<file path="config.mk">
export PLATFORM = asap7
export DESIGN_NAME = pattern_loader_flat
export DESIGN_NICKNAME = d
export VERILOG_FILES = /design/src/rtl/pattern_loader_if.sv /design/src/rtl/pattern_loader.sv /design/src/flat_wrapper.sv
export SDC_FILE = /design/constraint.sdc
export NUM_CORES = 1
export LEC_CHECK = 0
export BUFFER_PORTS_ARGS = -buffer_cell BUFx4_ASAP7_75t_R
export CAP_MARGIN = 30
export CORE_MARGIN = 1
export CORE_UTILIZATION = 40
export CORNER = BC
export CTS_CLUSTER_DIAMETER = 40
export DETAILED_ROUTE_END_ITERATION = 8
export PLACE_DENSITY = 0.57
export SYNTH_ARGS = -nofsm -noshare
export SYNTH_HDL_FRONTEND = slang
export SYNTH_SLANG_ARGS = --single-unit
export TNS_END_PERCENT = 30
</file>
<file path="constraint.sdc">
# times in ps, capacitances in fF
create_clock -name clk -period 280 [get_ports clk]
set_input_delay 14 -clock clk [delete_from_list [all_inputs] [get_ports clk]]
set_output_delay 14 -clock clk [all_outputs]
set_load 1 [all_outputs]
</file>
<file path="src/rtl/pattern_loader_if.sv">
// -----------------------------------------------------------------------------
// pattern_loader_if
// Host-side bus of the pattern loader: frame control, byte write channel
// (valid/ready) and readback channel.
//   start    : single-cycle request to begin a frame        (host -> loader)
//   busy     : frame in progress, up to and including done  (loader -> host)
//   done     : one-cycle pulse, last bit of the frame sent  (loader -> host)
//   wr_data  : pattern byte                                  (host -> loader)
//   wr_valid : wr_data valid                                 (host -> loader)
//   wr_ready : loader accepts a byte this cycle              (loader -> host)
//   rd_data  : byte shifted out of the buffer                (loader -> host)
//   rd_valid : one-cycle pulse, rd_data valid                (loader -> host)
// -----------------------------------------------------------------------------
interface pattern_loader_if;
  logic       start;
  logic       busy;
  logic       done;
  logic [7:0] wr_data;
  logic       wr_valid;
  logic       wr_ready;
  logic [7:0] rd_data;
  logic       rd_valid;

  modport master (
    output start, wr_data, wr_valid,
    input  busy, done, wr_ready, rd_data, rd_valid
  );

  modport slave (
    input  start, wr_data, wr_valid,
    output busy, done, wr_ready, rd_data, rd_valid
  );
endinterface

</file>
<file path="src/rtl/pattern_loader.sv">
// -----------------------------------------------------------------------------
// pattern_loader
// Fills the downstream 8-bit-wide serial pattern shift buffer. Bytes arrive
// from the host over a valid/ready channel and are serialised MSB-first onto
// sclk/ssel/sin. A frame is exactly BUFSIZE bytes; the first byte sent ends
// up in buffer entry BUFSIZE-1, the last in entry 0.
//
// Optional feature (macro PATTERN_LOADER_READBACK_EN): bits leaving the
// buffer on sout are captured MSB-first and returned as rd_data/rd_valid, so
// the old buffer contents read back while the new ones load. Without the
// macro sout is ignored and rd_data/rd_valid are tied to 0.
//
// Parameters:
//   BUFSIZE : bytes per frame (downstream buffer depth)
//   CLK_DIV : sclk half-period in clk cycles, 1..255
// Ports:
//   clk   : system clock, rising edge
//   rst_n : asynchronous active-low reset
//   host  : host bus (pattern_loader_if.slave)
//   sclk  : serial clock to the buffer (registered)
//   ssel  : serial select to the buffer (registered)
//   sin   : serial data to the buffer (registered)
//   sout  : serial data returned from the buffer (its top bit)
// -----------------------------------------------------------------------------
module pattern_loader #(
  parameter int BUFSIZE = 27,
  parameter int CLK_DIV = 2
) (
  input  logic             clk,
  input  logic             rst_n,
  pattern_loader_if.slave  host,
  output logic             sclk,
  output logic             ssel,
  output logic             sin,
  input  logic             sout
);

  localparam int              BYTE_W    = $clog2(BUFSIZE + 1);
  localparam logic [BYTE_W-1:0] LAST_BYTE = BYTE_W'(BUFSIZE - 1);
  localparam logic [7:0]      DIV_LAST  = 8'(CLK_DIV - 1);

  typedef enum logic [2:0] {
    S_IDLE,
    S_WAIT_BYTE,
    S_BIT_LO,
    S_BIT_HI,
    S_FINISH
  } state_t;

  state_t              r_state;
  state_t              w_next_state;
  logic [BYTE_W-1:0]   r_byte_cnt;
  logic [2:0]          r_bit_cnt;
  logic [7:0]          r_div_cnt;
  // Holds only the bits still to be sent after the one currently on sin;
  // the bit on sin lives in r_sin, so no extra MSB copy is kept.
  logic [6:0]          r_shift;
  logic                r_sclk;
  logic                r_ssel;
  logic                r_sin;

  logic                w_phase_end;
  logic                w_byte_last;
  logic                w_frame_last;

  assign w_phase_end  = (r_div_cnt == DIV_LAST);
  assign w_byte_last  = (r_bit_cnt == 3'd7);
  assign w_frame_last = (r_byte_cnt == LAST_BYTE);

  // ---------------------------------------------------------------------------
  // State register
  // ---------------------------------------------------------------------------
  always_ff @(posedge clk or negedge rst_n) begin
    if (!rst_n) begin
      r_state <= S_IDLE;
    end else begin
      // NOTE: every clocked assignment is non-blocking so all registers see
      // the pre-edge values of each other, independent of statement order.
      r_state <= w_next_state;
    end
  end

  // ---------------------------------------------------------------------------
  // Next-state logic
  // ---------------------------------------------------------------------------
  always_comb begin
    // NOTE: the default comes first so every path assigns w_next_state and
    // no latch is inferred.
    w_next_state = r_state;
    case (r_state)
      S_IDLE:      if (host.start)    w_next_state = S_WAIT_BYTE;
      S_WAIT_BYTE: if (host.wr_valid) w_next_state = S_BIT_LO;
      S_BIT_LO:    if (w_phase_end)   w_next_state = S_BIT_HI;
      S_BIT_HI: begin
        if (w_phase_end) begin
          if (!w_byte_last)      w_next_state = S_BIT_LO;
          else if (w_frame_last) w_next_state = S_FINISH;
          else                   w_next_state = S_WAIT_BYTE;
        end
      end
      S_FINISH:    w_next_state = S_IDLE;
      default:     w_next_state = S_IDLE;
    endcase
  end

  // ---------------------------------------------------------------------------
  // Datapath and registered serial outputs
  // ---------------------------------------------------------------------------
  always_ff @(posedge clk or negedge rst_n) begin
    if (!rst_n) begin
      r_byte_cnt <= '0;
      r_bit_cnt  <= '0;
      r_div_cnt  <= '0;
      r_shift    <= '0;
      r_sclk     <= 1'b0;
      r_ssel     <= 1'b0;
      r_sin      <= 1'b0;
    end else begin
      // Serial lines are decoded from the next state so they line up with the
      // state they belong to; sclk and sin/ssel therefore never move apart
      // while sclk is high.
      r_sclk <= (w_next_state == S_BIT_HI);
      r_ssel <= (w_next_state inside {S_WAIT_BYTE, S_BIT_LO, S_BIT_HI});

      // Phase timer restarts at every phase boundary and outside the bit phases.
      if ((r_state inside {S_BIT_LO, S_BIT_HI}) && !w_phase_end)
        r_div_cnt <= r_div_cnt + 8'd1;
      else
        r_div_cnt <= '0;

      case (r_state)
        S_IDLE: begin
          if (host.start) r_byte_cnt <= '0;
        end
        S_WAIT_BYTE: begin
          if (host.wr_valid) begin
            r_sin     <= host.wr_data[7];
            r_shift   <= host.wr_data[6:0];
            r_bit_cnt <= '0;
          end
        end
        S_BIT_HI: begin
          if (w_phase_end) begin
            r_shift   <= {r_shift[5:0], 1'b0};
            r_bit_cnt <= r_bit_cnt + 3'd1;
            if (w_byte_last)
              r_byte_cnt <= r_byte_cnt + BYTE_W'(1);
            else
              r_sin <= r_shift[6];
          end
        end
        default: ;
      endcase
    end
  end

  assign sclk          = r_sclk;
  assign ssel          = r_ssel;
  assign sin           = r_sin;
  assign host.busy     = (r_state != S_IDLE);
  assign host.done     = (r_state == S_FINISH);
  assign host.wr_ready = (r_state == S_WAIT_BYTE);

  // ---------------------------------------------------------------------------
  // Readback capture
  // ---------------------------------------------------------------------------
`ifdef PATTERN_LOADER_READBACK_EN
  logic [7:0] r_cap;
  logic [7:0] r_rd_data;
  logic       r_rd_valid;

  always_ff @(posedge clk or negedge rst_n) begin
    if (!rst_n) begin
      r_cap      <= '0;
      r_rd_data  <= '0;
      r_rd_valid <= 1'b0;
    end else begin
      r_rd_valid <= 1'b0;
      // sout is sampled just before the sclk rise that would replace it.
      if (r_state == S_BIT_LO && w_phase_end)
        r_cap <= {r_cap[6:0], sout};
      if (r_state == S_BIT_HI && w_phase_end && w_byte_last) begin
        r_rd_data  <= r_cap;
        r_rd_valid <= 1'b1;
      end
    end
  end

  assign host.rd_data  = r_rd_data;
  assign host.rd_valid = r_rd_valid;
`else
  logic w_unused_sout;
  assign w_unused_sout = sout;

  assign host.rd_data  = '0;
  assign host.rd_valid = 1'b0;
`endif

endmodule

</file>
<file path="src/flat_wrapper.sv">
// flat-port wrapper written by rule: the top's interface ports become plain ports
module pattern_loader_flat 
#(
  parameter int BUFSIZE = 27,
  parameter int CLK_DIV = 2
)
  (clk, rst_n, sclk, ssel, sin, sout, host_start, host_wr_data, host_wr_valid, host_busy, host_done, host_wr_ready, host_rd_data, host_rd_valid);
  pattern_loader_if host_i ();
  input  logic clk;
  input  logic rst_n;
  output logic sclk;
  output logic ssel;
  output logic sin;
  input  logic sout;
  input wire logic [$bits(host_i.start)-1:0] host_start;
  input wire logic [$bits(host_i.wr_data)-1:0] host_wr_data;
  input wire logic [$bits(host_i.wr_valid)-1:0] host_wr_valid;
  output wire logic [$bits(host_i.busy)-1:0] host_busy;
  output wire logic [$bits(host_i.done)-1:0] host_done;
  output wire logic [$bits(host_i.wr_ready)-1:0] host_wr_ready;
  output wire logic [$bits(host_i.rd_data)-1:0] host_rd_data;
  output wire logic [$bits(host_i.rd_valid)-1:0] host_rd_valid;
  assign host_i.start = host_start;
  assign host_i.wr_data = host_wr_data;
  assign host_i.wr_valid = host_wr_valid;
  assign host_busy = host_i.busy;
  assign host_done = host_i.done;
  assign host_wr_ready = host_i.wr_ready;
  assign host_rd_data = host_i.rd_data;
  assign host_rd_valid = host_i.rd_valid;
  pattern_loader #(.BUFSIZE(BUFSIZE), .CLK_DIV(CLK_DIV)) u_core (.clk(clk), .rst_n(rst_n), .host(host_i), .sclk(sclk), .ssel(ssel), .sin(sin), .sout(sout));
endmodule
</file>
# --- Word level (Yosys, flattened, before mapping) ---
# Index checks and enable logic that the tools add are counted.
word_totals:
  in_bits: 13
  wordCells: 59
  ff_bits: 29
  out_inout_bits: 15
op_classes:
  addsub: 3
  n_mux: 22
  eq_ne: 15
  n_reduce_logical: 11
ops:
  columns: ["op", "n"]
  rows:
  - ["$mux W3", 8]
  - ["$mux W5", 3]
  - ["$mux W7", 2]
  - ["$pmux W7 S2", 1]
  - ["$eq A3 B2 Y1 const B", 4]
  - ["$pmux W3 S4", 1]
  - ["$pmux W5 S2", 1]
  - ["$add A8 B1 Y8 const B", 1]
  - ["$eq A8 B1 Y1 const B", 1]
  - ["$mux W8", 1]
  - ["$reduce_and A4 Y1", 2]
  - ["$eq A3 B1 Y1 const B", 2]
  - ["$eq A3 B3 Y1 const B", 2]
  - ["$ne A2 B2 Y1 const B", 3]
  - ["$pmux W3 S2", 1]
  - ["$reduce_bool A2 Y1", 3]
  - ["$reduce_bool A3 Y1", 2]
  - ["$add A5 B1 Y5 const B", 1]
  - ["$eq A5 B5 Y1 const B", 1]
  - ["$ne A2 B1 Y1 const B", 2]
  - ["$add A3 B1 Y3 const B", 1]
  - ["$logic_not A3 Y1", 1]
  - ["$mux W1", 3]
  - ["$reduce_and A3 Y1", 1]
  - ["3 further kinds", 3]

# --- Longest topological paths before layout ---
# Gate-level depths: netlist of run 1.
depth:
  depth_word: 7
  mapped_depth: 6
  depth_no_buf: 5

# --- Worst setup path after synthesis of run 1 ---
# OpenSTA, ideal clock, no wires.
synth_timing:
  path_type: "reg2reg"
  from: "register u_core.r_div_cnt[2]"
  to: "register u_core.r_byte_cnt[4]"
  path_stages_with_launch: 6
  period_less_slack_ps: 191.3
  arrival_ps: 176.7
  setup_ps: 14.6
  required_ps: 265.4
  slack_ps: 88.7
  cell_sequence: "DFFASRHQNx1 > AND4x1 > AND5x2 > AND4x2 > AND4x1 > AO21x2"
synth_between:
  elab_chain_len: 3
synth_rtl:
  columns: ["element", "line_no", "source"]
  rows:
  - ["start: declaration", "pattern_loader.sv:54", "logic [7:0] r_div_cnt;"]
  - ["start signal: assignment", "pattern_loader.sv:127", "r_div_cnt <= r_div_cnt + 8'd1;"]
  - ["$eq A8 B1 Y1", "pattern_loader.sv:66", "assign w_phase_end = (r_div_cnt == DIV_LAST);"]
  - ["$ne A2 B1 Y1 (no line)", null, null]
  - ["$reduce_and A4 Y1 (no line)", null, null]
  - ["end signal: assignment", "pattern_loader.sv:147", "r_byte_cnt <= r_byte_cnt + BYTE_W'(1);"]
  - ["end: declaration", "pattern_loader.sv:52", "logic [BYTE_W-1:0] r_byte_cnt;"]
# No other way between the ends.
# A chain may end at the register's enable or synchronous reset.

# --- Worst setup path after layout of run 1 ---
layout_timing:
  from: "register u_core.r_div_cnt[2]"
  to: "register u_core.r_sin, in the netlist u_core.sin"
layout_between:
  elab_chain_len: 3
layout_rtl:
  columns: ["element", "line_no", "source"]
  rows:
  - ["$eq A8 B1 Y1", "pattern_loader.sv:66", null]
  - ["$ne A2 B1 Y1 (no line)", null, null]
  - ["$reduce_and A4 Y1 (no line)", null, null]
  - ["end signal: assignment", "pattern_loader.sv:137", "r_sin <= host.wr_data[7];"]
  - ["end signal: assignment", "pattern_loader.sv:149", "r_sin <= r_shift[6];"]
  - ["end: declaration", "pattern_loader.sv:60", "logic r_sin;"]
# No other way between the ends.

==> results of run 1 <==
## cell type report
type	instances	area (um^2)	share of cell area, %
Sequential cell	29	10.99	38.83
Clock buffer	8	0.5832	2.060
Inverter	19	0.8311	2.935
Tap cell	56	1.633	5.767
Tie cell	38	1.662	5.870
Multi-Input combinational cell	103	10.59	37.38
Timing Repair Buffer	21	2.027	7.158
## metrics by stage
stage | hold slack [ps] | area (um^2)
detailed placement | 25.03 | 27.44
floorplan | -2.904 | 25.06
CTS | 2.365 | 28.31
finish | 4.137 | 28.31
global route | 0.8814 | 28.31
global placement | 24.47 | 27.44
## worst max-delay path: cells and delay by family, from the launching register on
kind | cells | cell delay, ps
AND/OR/NAND/NOR | 3 | 72
flip-flops | 1 | 57
AO/OA/AOI/OAI | 2 | 63
## what timing repair did
item	4_1_cts	5_1_grt
resized for setup	0	0
hold endpoints to repair	30	0
hold buffers	4	0
## layout by cell type, fill, tap and decap left out, drive strengths merged, types with 6 or more instances in the layout
cell type,synthesis,routed
OR2,6,6
OA211,8,8
AOI21,7,7
TIELO,1,9
AND4,7,7
DFFASRHQN,29,29
NAND2,15,15
AO21,14,14
BUF,13,29
AND3,11,11
INV,19,19
TIEHI,1,29
AND2,7,7
## layer usage
layer / vias to the layer above / share of wire, % / GRT usage [%] / routed length, um
M1: 628 / - / - / -
M2: 897 / 35 / 11.53 / 146
M3: 92 / 51 / 12.36 / 212
M4: 22 / 8.7 / 2.540 / 36
M5: 0 / 4.8 / 2.460 / 20
M6: 0 / 0 / 0 / 0
M7: - / 0 / 0 / 0
## sequential cells by signal, summed over array words and instances, names as in the netlist
name,cells
u_core.r_bit_cnt,3
u_core.r_state,3
u_core.r_div_cnt,8
u_core.ssel,1
u_core.r_byte_cnt,5
u_core.sin,1
u_core.r_shift,7
u_core.sclk,1
## cell families (layout without fill, tap and decap cells)
| family | after synthesis | after routing | synth area share, % |
|---|---|---|---|
| and+or+nand+nor | 66 | 66 | 27.68 |
| AOI/OAI and AO/OA | 34 | 34 | 15.33 |
| buffers and inverters | 32 | 48 | 7.759 |
| DFF | 29 | 29 | 46.80 |
| xor gates and xnor gates | 3 | 3 | 2.048 |
| other | 2 | 38 | 0.3724 |
## worst min-delay path by stage
stage	start	to	slack, ps
after floorplan	rst_n	u_core.r_bit_cnt[0]$_DFFE_PN0P_	-3
final	host_start	u_core.r_byte_cnt[2]$_DFFE_PN0P_	4
after detailed placement	rst_n	u_core.sclk$_DFF_PN0_	25
after global routing	host_start	u_core.r_byte_cnt[2]$_DFFE_PN0P_	0.9
after CTS	host_start	u_core.r_byte_cnt[2]$_DFFE_PN0P_	2
after global placement	rst_n	u_core.sclk$_DFF_PN0_	24
## report_power, final
| part | switching, W | internal (W) |
|---|---|---|
| Sequential | 0.0000657 | 0.000220 |
| Combinational | 0.000109 | 0.000121 |
| Clock | 0.0000501 | 0.0000375 |
| Total | 0.000224 | 0.000379 |
==> results.tsv, run 1 <==
stage	metric	value	unit
worst_setup_path	rr_worst_depth	5	
clock_tree	clock_latency	36	ps
worst_setup_path	cp-end-kind	flip-flop	
synthesis	yosysSeqAreaShare	46.80	%
worst_setup_path	critical_path_arrival	231	ps
worst_hold_path	holdCritPathClass	input pin to flip-flop	
die	start_util	40.80	%
job	drv_cap	0	
cells_and_area	areaGrowthSynthToFinish	20.55	%
detailed_routing	first_pass_iters	4	
synthesis	yosys-top-cells-area	DFFASRHQNx1 (47%), NAND2x1 (5.6%), AO21x1 (4.5%)	
die	die_h	9.662	um
sta	fmax	4.795	GHz
placement	dp_cells	262	
power_and_ir_drop	p_per_area	21300	nW/um^2
placement	place_ws	74.93	ps
sta	fin_skew	2.605	ps
detailed_routing	drtIter0Drc	27	
placement	io_buffers	17	
clock_tree	cts_num_sinks	29	
synthesis	syn_inst	166	
synthesis	synthArstFlopShare	100.0	%
clock_tree	numCtsBuffers	5	
worst_setup_path	endpoint	u_core.sin$_DFFE_PN0P_	
synthesis	synthFlopType	DFFASRHQNx1	
worst_setup_path	r2r_slack	71	ps
sta	slew_viol_final	0	
synthesis	synth.most_common_cell	DFFASRHQNx1	
worst_setup_path	crit_type	flip-flop to flip-flop	
detailed_routing	drc	0	
global_routing	grt_pass1_wl	686	um
global_routing	grt_max_degree	30	
cells_and_area	layout-drive-gt1-share	28.90	%
power_and_ir_drop	power	0.0006030	W
cells_and_area	fin_cells	274	
placement	place_hpwl	313.9	um
synthesis	synth_area_per_cell	0.1415	um^2
worst_setup_path	timing.rr.start	u_core.r_div_cnt[2]$_DFF_PN0_	
detailed_routing	routedWlPerCell	1.518	um
worst_setup_path	cp_max_fo	10	
cells_and_area	layout.nets	230	
synthesis	ys_types	32	
sta	hold_violations	0	
synthesis	synth_top_cell_by_area	DFFASRHQNx1	
worst_setup_path	path_cells	AND4x1 -> AND5x2 -> AOI21x1 -> OA21x2 -> NOR2x2	
synthesis	synthTopCellsByCount	DFFASRHQNx1 (29), INVx1 (19), NAND2x1 (15)	
global_routing	grt_pass1_vias	1591	
sta	period_share	74.49	%
die	fp.dieW	9.662	um
die	coreArea	57.56	um^2
synthesis	netlist_area	23.49	um^2
sta	tns	0	ps
status	status	finished clean	
worst_setup_path	cp-start-kind	flip-flop	
synthesis	synth_warnings	1	
global_routing	grt-ovfl-total	0	
worst_setup_path	worstPathRequired	302	ps
detailed_routing	ant_nets	0	
worst_setup_path	crit_path_start	u_core.r_div_cnt[2]$_DFF_PN0_	
worst_setup_path	max_stage_delay	57	ps
sta	relSlewSlack	66.72	%
sta	rsz0062_at_grt	false	
clock_tree	clk_pin_slew_worst_paths	19	ps
sta	fin_ws	71.44	ps
worst_setup_path	cp_slowest_cell	DFFASRHQNx1	
detailed_routing	vias_per_cell	5.982	
detailed_routing	drt_wl_total	416	um
placement	gp_congestion	0.5186	
clock_tree	cts_setup_buffers	0	
die	die-area	93.35	um^2
sta	setup_viol	0	
sta	worstMarginPinSlew	106.5	ps
sta	period_minus_slack	208.6	ps
die	row_count	28	
cells_and_area	fillers	325	
worst_setup_path	r2r_end	u_core.sin$_DFFE_PN0P_	
synthesis	yosysTopAreaCellShare	46.80	%
clock_tree	tritoncts	done	
clock_tree	clock_tree.htree_level_count	2	
cells_and_area	antennaDiodeCount	0	
power_and_ir_drop	ir_worst_vdd	3.195	mV
power_and_ir_drop	p_leak	14.25	nW
synthesis	ys_ff_latch	29	
worst_hold_path	hold_depth	3	
clock_tree	root_buffer	BUFx2	
clock_tree	clk_path_buf_depth	2	
detailed_routing	vias	1639	
cells_and_area	final_util	49.19	%
die	ios	28	
global_routing	track_usage	5.919	%
Power figures use the tool's default switching activity.
==> run 2, diff against run 1 <==
--- a/config.mk
+++ b/config.mk
@@ -5,6 +5,7 @@
 export SDC_FILE = /design/constraint.sdc
 export NUM_CORES = 1
 export LEC_CHECK = 0
+export ABC_AREA = 1
 export BUFFER_PORTS_ARGS = -buffer_cell BUFx4_ASAP7_75t_R
 export CAP_MARGIN = 30
 export CORE_MARGIN = 1
==> constraint.sdc (replaced) <==
# times in ps, capacitances in fF
create_clock -name clk -period 220 [get_ports clk]
set_input_delay 11 -clock clk [delete_from_list [all_inputs] [get_ports clk]]
set_output_delay 11 -clock clk [all_outputs]
set_load 1 [all_outputs]
==> results.tsv, run 2 <==
stage	metric	value	unit	change
status	status	finished clean		
synthesis	synthTopCellsByCount	NAND2x1 (33), DFFASRHQNx1 (29), INVx1 (28)		
power_and_ir_drop	internal_power	0.0005679	W	+50%
cells_and_area	antennaDiodeCount	0		unchanged
worst_setup_path	cp_max_fo	6		-4
sta	fin_ws	19.98	ps	-51.46 ps
sta	relSlewSlack	70.88	%	+4.2 points
clock_tree	clock_tree.htree_level_count	2		unchanged
cells_and_area	areaGrowthSynthToFinish	21.74	%	
cells_and_area	regArea	10.99	um^2	unchanged
sta	period_minus_slack	200.0	ps	-8.537 ps
global_routing	grt_pass1_vias	1703		+7.0%
detailed_routing	vias	1791		+9.3%
cells_and_area	top_register	u_core.r_div_cnt		
global_routing	grt-ovfl-total	0		unchanged
die	row_count	30		+7.1%
worst_hold_path	holdCritPathClass	input pin to flip-flop		
clock_tree	root_buffer	BUFx2		
synthesis	synth_top_cell_by_area	DFFASRHQNx1		
worst_setup_path	worstPathRequired	253	ps	-49 ps
cells_and_area	largest_reg_flops	8		unchanged
clock_tree	clk_pin_slew_worst_paths	21	ps	+2 ps
synthesis	yosysTopAreaCellShare	40.78	%	-6.0 points
global_routing	use_m3	11.09	%	-1.3 points
placement	gp_congestion	0.5334		+2.9%
synthesis	netlist_area	26.96	um^2	+15%
die	coreArea	66.05	um^2	+15%
detailed_routing	vias_per_cell	5.528		-7.6%
worst_setup_path	critical_path_arrival	233	ps	+3 ps
cells_and_area	layout.nets	276		+20%
cells_and_area	reg.largest.list	u_core.r_div_cnt x8, u_core.r_shift x7, u_core.r_byte_cnt x5		
placement	postPlaceCellArea	31.58	um^2	+15%
clock_tree	cts_setup_buffers	0		unchanged
cells_and_area	multiInputGateArea	13.54	um^2	+28%
detailed_routing	drtIter0Drc	14		-48%
clock_tree	cts_resized	0		unchanged
synthesis	synthArstFlopShare	100.0	%	unchanged
placement	io_buffers	17		unchanged
cells_and_area	mostFrequentLayoutCell	NAND2x1		
synthesis	synth.most_common_cell	NAND2x1		
sta	worstMarginPinSlew	93.18	ps	-13.32 ps
clock_tree	clock_latency	36	ps	about the same
sta	period_share	90.92	%	+16 points
global_routing	grt_pass1_wl	759	um	+11%
worst_setup_path	crit_type	flip-flop to flip-flop		
synthesis	syn_inst	205		+23%
global_routing	m2_usage	13.50	%	+2.0 points
power_and_ir_drop	p_leak	15.59	nW	+9.4%
clock_tree	clk_path_buf_depth	2		unchanged
clock_tree	cts_num_sinks	29		unchanged
sta	fin_skew	2.799	ps	+0.1937 ps
cells_and_area	final_area	32.82	um^2	+16%
cells_and_area	fillers	401		+23%
detailed_routing	m3_length	213	um	+0.47%
sta	rsz0062_at_grt	false		
sta	fmax	4.999	GHz	+4.3%
sta	setup_viol	0		unchanged
placement	dp_cells	312		+19%
placement	place_hpwl	339.6	um	+8.2%
synthesis	synth_area_per_cell	0.1315	um^2	-7.1%
power_and_ir_drop	clockPowerShare	16.8	%	+2.3 points
synthesis	yosys-top-cells-area	DFFASRHQNx1 (41%), OAI21x1 (11%), NAND2x1 (11%)		
sta	tns	0	ps	unchanged
die	fp.dieW	10.21	um	+5.7%
detailed_routing	m4WireLength	30	um	-17%
power_and_ir_drop	p_sw	0.0004540	W	+100%
global_routing	track_usage	5.871	%	-0.048 points
synthesis	synthFlopType	DFFASRHQNx1		
power_and_ir_drop	power	0.001022	W	+69%
die	die-area	104.2	um^2	+12%
power_and_ir_drop	p_per_area	31140	nW/um^2	+46%
power_and_ir_drop	seqPwrFrac	31.1	%	-16 points
synthesis	synth_warnings	1		unchanged
detailed_routing	drc	0		unchanged
cells_and_area	final_cell_mix	NAND2x1 (33), DFFASRHQNx1 (29), TIEHIx1 (29), INVx1 (28), OAI21x1 (26)		
global_routing	grt_max_degree	30		unchanged
power_and_ir_drop	ir_worst_vdd	6.511	mV	+100%
die	start_util	40.82	%	about the same
detailed_routing	m2_length	177	um	+21%
job	drv_cap	0		unchanged
synthesis	yosysSeqAreaShare	40.78	%	-6.0 points
placement	place_ws	22.61	ps	-52.33 ps
clock_tree	numCtsBuffers	5		unchanged
synthesis	ys_types	26		-19%
die	ios	28		unchanged
detailed_routing	routedWlPerCell	1.367	um	-9.9%
detailed_routing	first_pass_iters	3		-1
worst_setup_path	cp-start-kind	flip-flop		
synthesis	ys_ff_latch	29		unchanged
sta	slew_viol_final	0		unchanged
global_routing	use_m4	1.763	%	-0.78 points
detailed_routing	drt_wl_total	443	um	+6.5%
cells_and_area	fin_cells	324		+18%
die	die_h	10.21	um	+5.7%
power_and_ir_drop	switching_share	44.42	%	+7.2 points
clock_tree	tritoncts	done		
sta	hold_violations	0		unchanged
worst_setup_path	cp-end-kind	flip-flop		
cells_and_area	layout-drive-gt1-share	20.45	%	-8.4 points
power_and_ir_drop	comb_power_share	52.0	%	+14 points
global_routing	grt-busiest-layer	M2		
detailed_routing	ant_nets	0		unchanged
==> run 2: cell count changes after synthesis, moves of 5 or more <==
cell / before / now
OR5x1: 5 / 0
NAND2x1: 15 / 33
OA211x2: 8 / 0
AOI21x1: 7 / 2
OAI21x1: 2 / 26
INVx1: 19 / 28
NOR2x1: 4 / 25
OR2x2: 6 / 0
==> run 2: worst paths after layout <==
check                                         startpoint                                to  slack (ps)  cells past startpoint
min in group asynchronous                          rst_n  u_core.r_byte_cnt[4]$_DFFE_PN0P_          14                      3
hold reg to reg            u_core.r_shift[0]$_DFFE_PN0P_     u_core.r_shift[0]$_DFFE_PN0P_          39                      1
hold / removal                           host_wr_data[2]     u_core.r_shift[2]$_DFFE_PN0P_           2                      4
setup reg to reg             u_core.r_state[2]$_DFF_PN0_  u_core.r_byte_cnt[2]$_DFFE_PN0P_          20                      8
max in group asynchronous                          rst_n     u_core.r_shift[3]$_DFFE_PN0P_         185                      3
setup / recovery             u_core.r_state[2]$_DFF_PN0_  u_core.r_byte_cnt[2]$_DFFE_PN0P_          20                      8
==> run 2: layout make-up <==
| class | instances | share of cell area (%) |
|---|---|---|
| multi-input cells | 133 | 41.27 |
| repair buffers | 27 | 7.952 |
| inverters | 29 | 3.998 |
| well taps | 60 | 5.331 |
| clock buffers | 8 | 2.888 |
| tie cells | 38 | 5.064 |
| flip-flops and latches | 29 | 33.50 |
==> run 2: metrics by stage <==
stage	util (%)	hold slack, ps
floorplan	-	-5.904
global placement	47.81	21.86
global route	49.69	0.3623
detailed placement	47.81	21.71
finish	49.69	1.547
CTS	49.58	0.3056
==> run 2: cell families after synthesis <==
kind of cell | share of synthesized area (%)
flip-flops | 40.78
AO/OA/AOI/OAI | 18.55
AND/OR/NAND/NOR | 29.91
buffers and inverters | 8.653
other | 0.3245
XOR/XNOR | 1.785
==> run 2: timing repair <==
| action | in CTS | in global routing |
|---|---|---|
| endpoints found under the setup margin | 0 | 0 |
| hold buffers | 3 | 1 |
| endpoints found under the hold margin | 30 | 1 |
==> run 2: power by group through the flow <==
stage | Combinational [W] | Clock [W] | Sequential, W
3_3_place_gp | 0.000533 | 0 | 0.000324
4_1_cts | 0.000537 | 0.000176 | 0.000319
6_report | 0.000532 | 0.000172 | 0.000318
3_5_place_dp | 0.000535 | 0 | 0.000324
5_1_grt | 0.000562 | 0.000181 | 0.000323
2_1_floorplan | 0.000461 | 0 | 0.000319
==> run 2: critical path, stage by stage, from the launching register on <==
cell and delay (ps):
DFFASRHQNx1 53, INVx1 22, NOR2x2 19, NAND2x2 24, NOR2x2 19, NOR2x1 26
NOR2x1 13, NAND2x1 11, NAND2x1 7
==> run 2: metal layers <==
metal,share of wire [%],vias up
M1,-,715
M2,40,987
M3,48,65
M4,6.8,24
M5,5.0,0
M6,0,0
M7,0,-
==> run 3, diff against run 2 <==
--- a/config.mk
+++ b/config.mk
@@ -8,12 +8,11 @@
 export ABC_AREA = 1
 export BUFFER_PORTS_ARGS = -buffer_cell BUFx4_ASAP7_75t_R
 export CAP_MARGIN = 30
-export CORE_MARGIN = 1
 export CORE_UTILIZATION = 40
 export CORNER = BC
 export CTS_CLUSTER_DIAMETER = 40
 export DETAILED_ROUTE_END_ITERATION = 8
-export PLACE_DENSITY = 0.57
+export PLACE_DENSITY = 0.63
 export SYNTH_ARGS = -nofsm -noshare
 export SYNTH_HDL_FRONTEND = slang
 export SYNTH_SLANG_ARGS = --single-unit
==> results.tsv, run 3 (synthesis gave the netlist of run 2 again) <==
stage	metric	value	unit	change
status	status	finished clean		
sta	holdWs	1.063	ps	-0.4842 ps
cells_and_area	layout.nets	276		unchanged
placement	gp_congestion	0.5181		-2.9%
power_and_ir_drop	comb_power_share	51.0	%	-1.0 points
detailed_routing	vias	1756		-2.0%
worst_setup_path	crit_type	flip-flop to flip-flop		
die	die-area	104.2	um^2	unchanged
cells_and_area	fin_cells	324		unchanged
sta	rsz0062_at_grt	false		
sta	slew_viol_final	0		unchanged
worst_setup_path	critical_path_arrival	225	ps	-8 ps
clock_tree	tritoncts	done		
power_and_ir_drop	seqPwrFrac	32.4	%	+1.3 points
die	coreArea	66.05	um^2	unchanged
job	drv_cap	0		unchanged
clock_tree	clk_pin_slew_worst_paths	21	ps	about the same
clock_tree	numCtsBuffers	5		unchanged
sta	fin_ws	17.66	ps	-2.314 ps
cells_and_area	final_cell_mix	NAND2x1 (33), DFFASRHQNx1 (29), TIEHIx1 (29), INVx1 (28), OAI21x1 (26)		
worst_setup_path	rr_worst_depth	6		-2
worst_hold_path	hold_depth	4		unchanged
global_routing	grt_pass1_wl	704	um	-7.2%
worst_hold_path	worstHoldStart	host_wr_data[5]		
cells_and_area	mostFrequentLayoutCell	NAND2x1		
detailed_routing	ant_nets	0		unchanged
die	start_util	40.82	%	unchanged
sta	worstMarginPinSlew	106.4	ps	+13.19 ps
power_and_ir_drop	p_leak	15.29	nW	-1.9%
cells_and_area	top_register	u_core.r_div_cnt		
placement	io_buffers	17		unchanged
worst_hold_path	holdCritPathClass	input pin to flip-flop		
die	ios	28		unchanged
cells_and_area	antennaDiodeCount	0		unchanged
sta	period_share	91.97	%	+1.1 points
power_and_ir_drop	p_sw	0.0004460	W	-1.8%
worst_setup_path	timing.rr.start	u_core.r_state[1]$_DFF_PN0_		
detailed_routing	drc	0		unchanged
clock_tree	holdBufCountCts	6		+3
power_and_ir_drop	p_per_area	30530	nW/um^2	-1.9%
clock_tree	clock_latency	37	ps	about the same
global_routing	grt_pass1_vias	1651		-3.1%
worst_hold_path	whs_endpoint	u_core.r_shift[5]$_DFFE_PN0P_		
sta	fin_skew	3.447	ps	+0.6483 ps
sta	period_minus_slack	202.3	ps	+2.314 ps
clock_tree	clk_path_buf_depth	2		unchanged
sta	fmax	4.942	GHz	-1.1%
worst_setup_path	cp-start-kind	flip-flop		
power_and_ir_drop	ir_worst_vdd	6.461	mV	-0.77%
worst_setup_path	worstPathRequired	243	ps	-11 ps
cells_and_area	layout-drive-gt1-share	20.45	%	unchanged
clock_tree	cts_setup_buffers	0		unchanged
placement	dp_cells	309		-0.96%
power_and_ir_drop	internal_power	0.0005516	W	-2.9%
die	fp.dieW	10.21	um	unchanged
cells_and_area	areaGrowthSynthToFinish	21.20	%	
detailed_routing	drt_wl_total	409	um	-7.7%
cells_and_area	largest_reg_flops	8		unchanged
detailed_routing	routedWlPerCell	1.262	um	-7.7%
worst_setup_path	max_stage_delay	62	ps	+10 ps
worst_setup_path	r2r_end	u_core.sin$_DFFE_PN0P_		
placement	place_hpwl	318.4	um	-6.2%
sta	hold_violations	0		unchanged
clock_tree	root_buffer	BUFx2		
worst_setup_path	cp_max_fo	9		+3
power_and_ir_drop	clockPowerShare	16.6	%	-0.2 points
detailed_routing	vias_per_cell	5.420		-2.0%
sta	tns	0	ps	unchanged
sta	setup_viol	0		unchanged
cells_and_area	reg.largest.list	u_core.r_div_cnt x8, u_core.r_shift x7, u_core.r_byte_cnt x5		
placement	place_ws	20.59	ps	-2.021 ps
die	row_count	30		unchanged
worst_setup_path	r2r_slack	18	ps	-2 ps
worst_setup_path	path_cells	INVx1 -> AND3x1 -> OAI21x1 -> NAND2x2 -> OAI21x1 -> NAND2x2		
detailed_routing	drtIter0Drc	20		+6
die	die_h	10.21	um	unchanged
clock_tree	cts_resized	0		unchanged
sta	relSlewSlack	66.76	%	-4.1 points
global_routing	track_usage	5.407	%	-0.46 points
power_and_ir_drop	switching_share	44.70	%	+0.28 points
detailed_routing	first_pass_iters	4		+1
worst_setup_path	cp_slowest_cell	DFFASRHQNx1		
worst_setup_path	cp-end-kind	flip-flop		
global_routing	grt_max_degree	30		unchanged
global_routing	grt-ovfl-total	0		unchanged
clock_tree	cts_num_sinks	29		unchanged
clock_tree	clock_tree.htree_level_count	2		unchanged
run 3: cell count changes in the layout (fill, tap and decap cells not counted):
| cell | previous run | this run |
|---|---|---|
| BUFx12 | 1 | 2 |
| BUFx2 | 9 | 13 |
| BUFx3 | 5 | 3 |
| BUFx6f | 1 | 0 |
| BUFx8 | 2 | 0 |
run 3: how the worst max path moves through the flow:
stage,start,end,slack [ps],cells past startpoint
after floorplan,u_core.r_state[1]$_DFF_PN0_,u_core.sin$_DFFE_PN0P_,21,7
after global placement,u_core.r_state[1]$_DFF_PN0_,u_core.sin$_DFFE_PN0P_,21,6
after global routing,u_core.r_state[1]$_DFF_PN0_,u_core.sin$_DFFE_PN0P_,10,6
final,u_core.r_state[1]$_DFF_PN0_,u_core.sin$_DFFE_PN0P_,18,6
after CTS,u_core.r_state[1]$_DFF_PN0_,u_core.sin$_DFFE_PN0P_,17,6
after detailed placement,u_core.r_state[1]$_DFF_PN0_,u_core.sin$_DFFE_PN0P_,21,6
run 3: per-layer routing:
metal / wire length [um] / global-route usage (%)
M5: 19 / 2.335
M7: 0 / 0
M4: 31 / 1.723
M2: 163 / 12.10
M6: 0 / 0
M3: 195 / 10.41
run 3: cell type report:
type	count	area, um^2
repair buffers	27	2.508
fillers	417	33.37
multi-input cells	133	13.54
inverters	29	1.312
well taps	60	1.750
tie cells	38	1.662
flip-flops and latches	29	10.99
clock buffers	8	0.9040
run 3: worst max-delay path, delay by kind of cell, from the launching register on:
family                 cells  cell delay [ps]
AO/OA/AOI/OAI              2               43
AND/OR/NAND/NOR            3               69
buffers and inverters      1               12
flip-flops                 1               62
run 3: stage by stage:
step | total power [W] | utilization (%) | instance area, um^2
global placement | 0.0008372 | 47.33 | 31.26
detailed placement | 0.0008390 | 47.33 | 31.26
global route | 0.001041 | 49.47 | 32.67
finish | 0.0009976 | 49.47 | 32.67
CTS | 0.001006 | 49.36 | 32.60
floorplan | 0.0007800 | - | 28.53
run 3: power groups by stage:
stage | sequential [W] | clock [W] | combinational [W]
after floorplan | 0.000319 | 0 | 0.000461
after global placement | 0.000328 | 0 | 0.000509
after detailed placement | 0.000329 | 0 | 0.000510
after CTS | 0.000324 | 0.000169 | 0.000513
after global routing | 0.000328 | 0.000174 | 0.000539
final | 0.000323 | 0.000165 | 0.000509
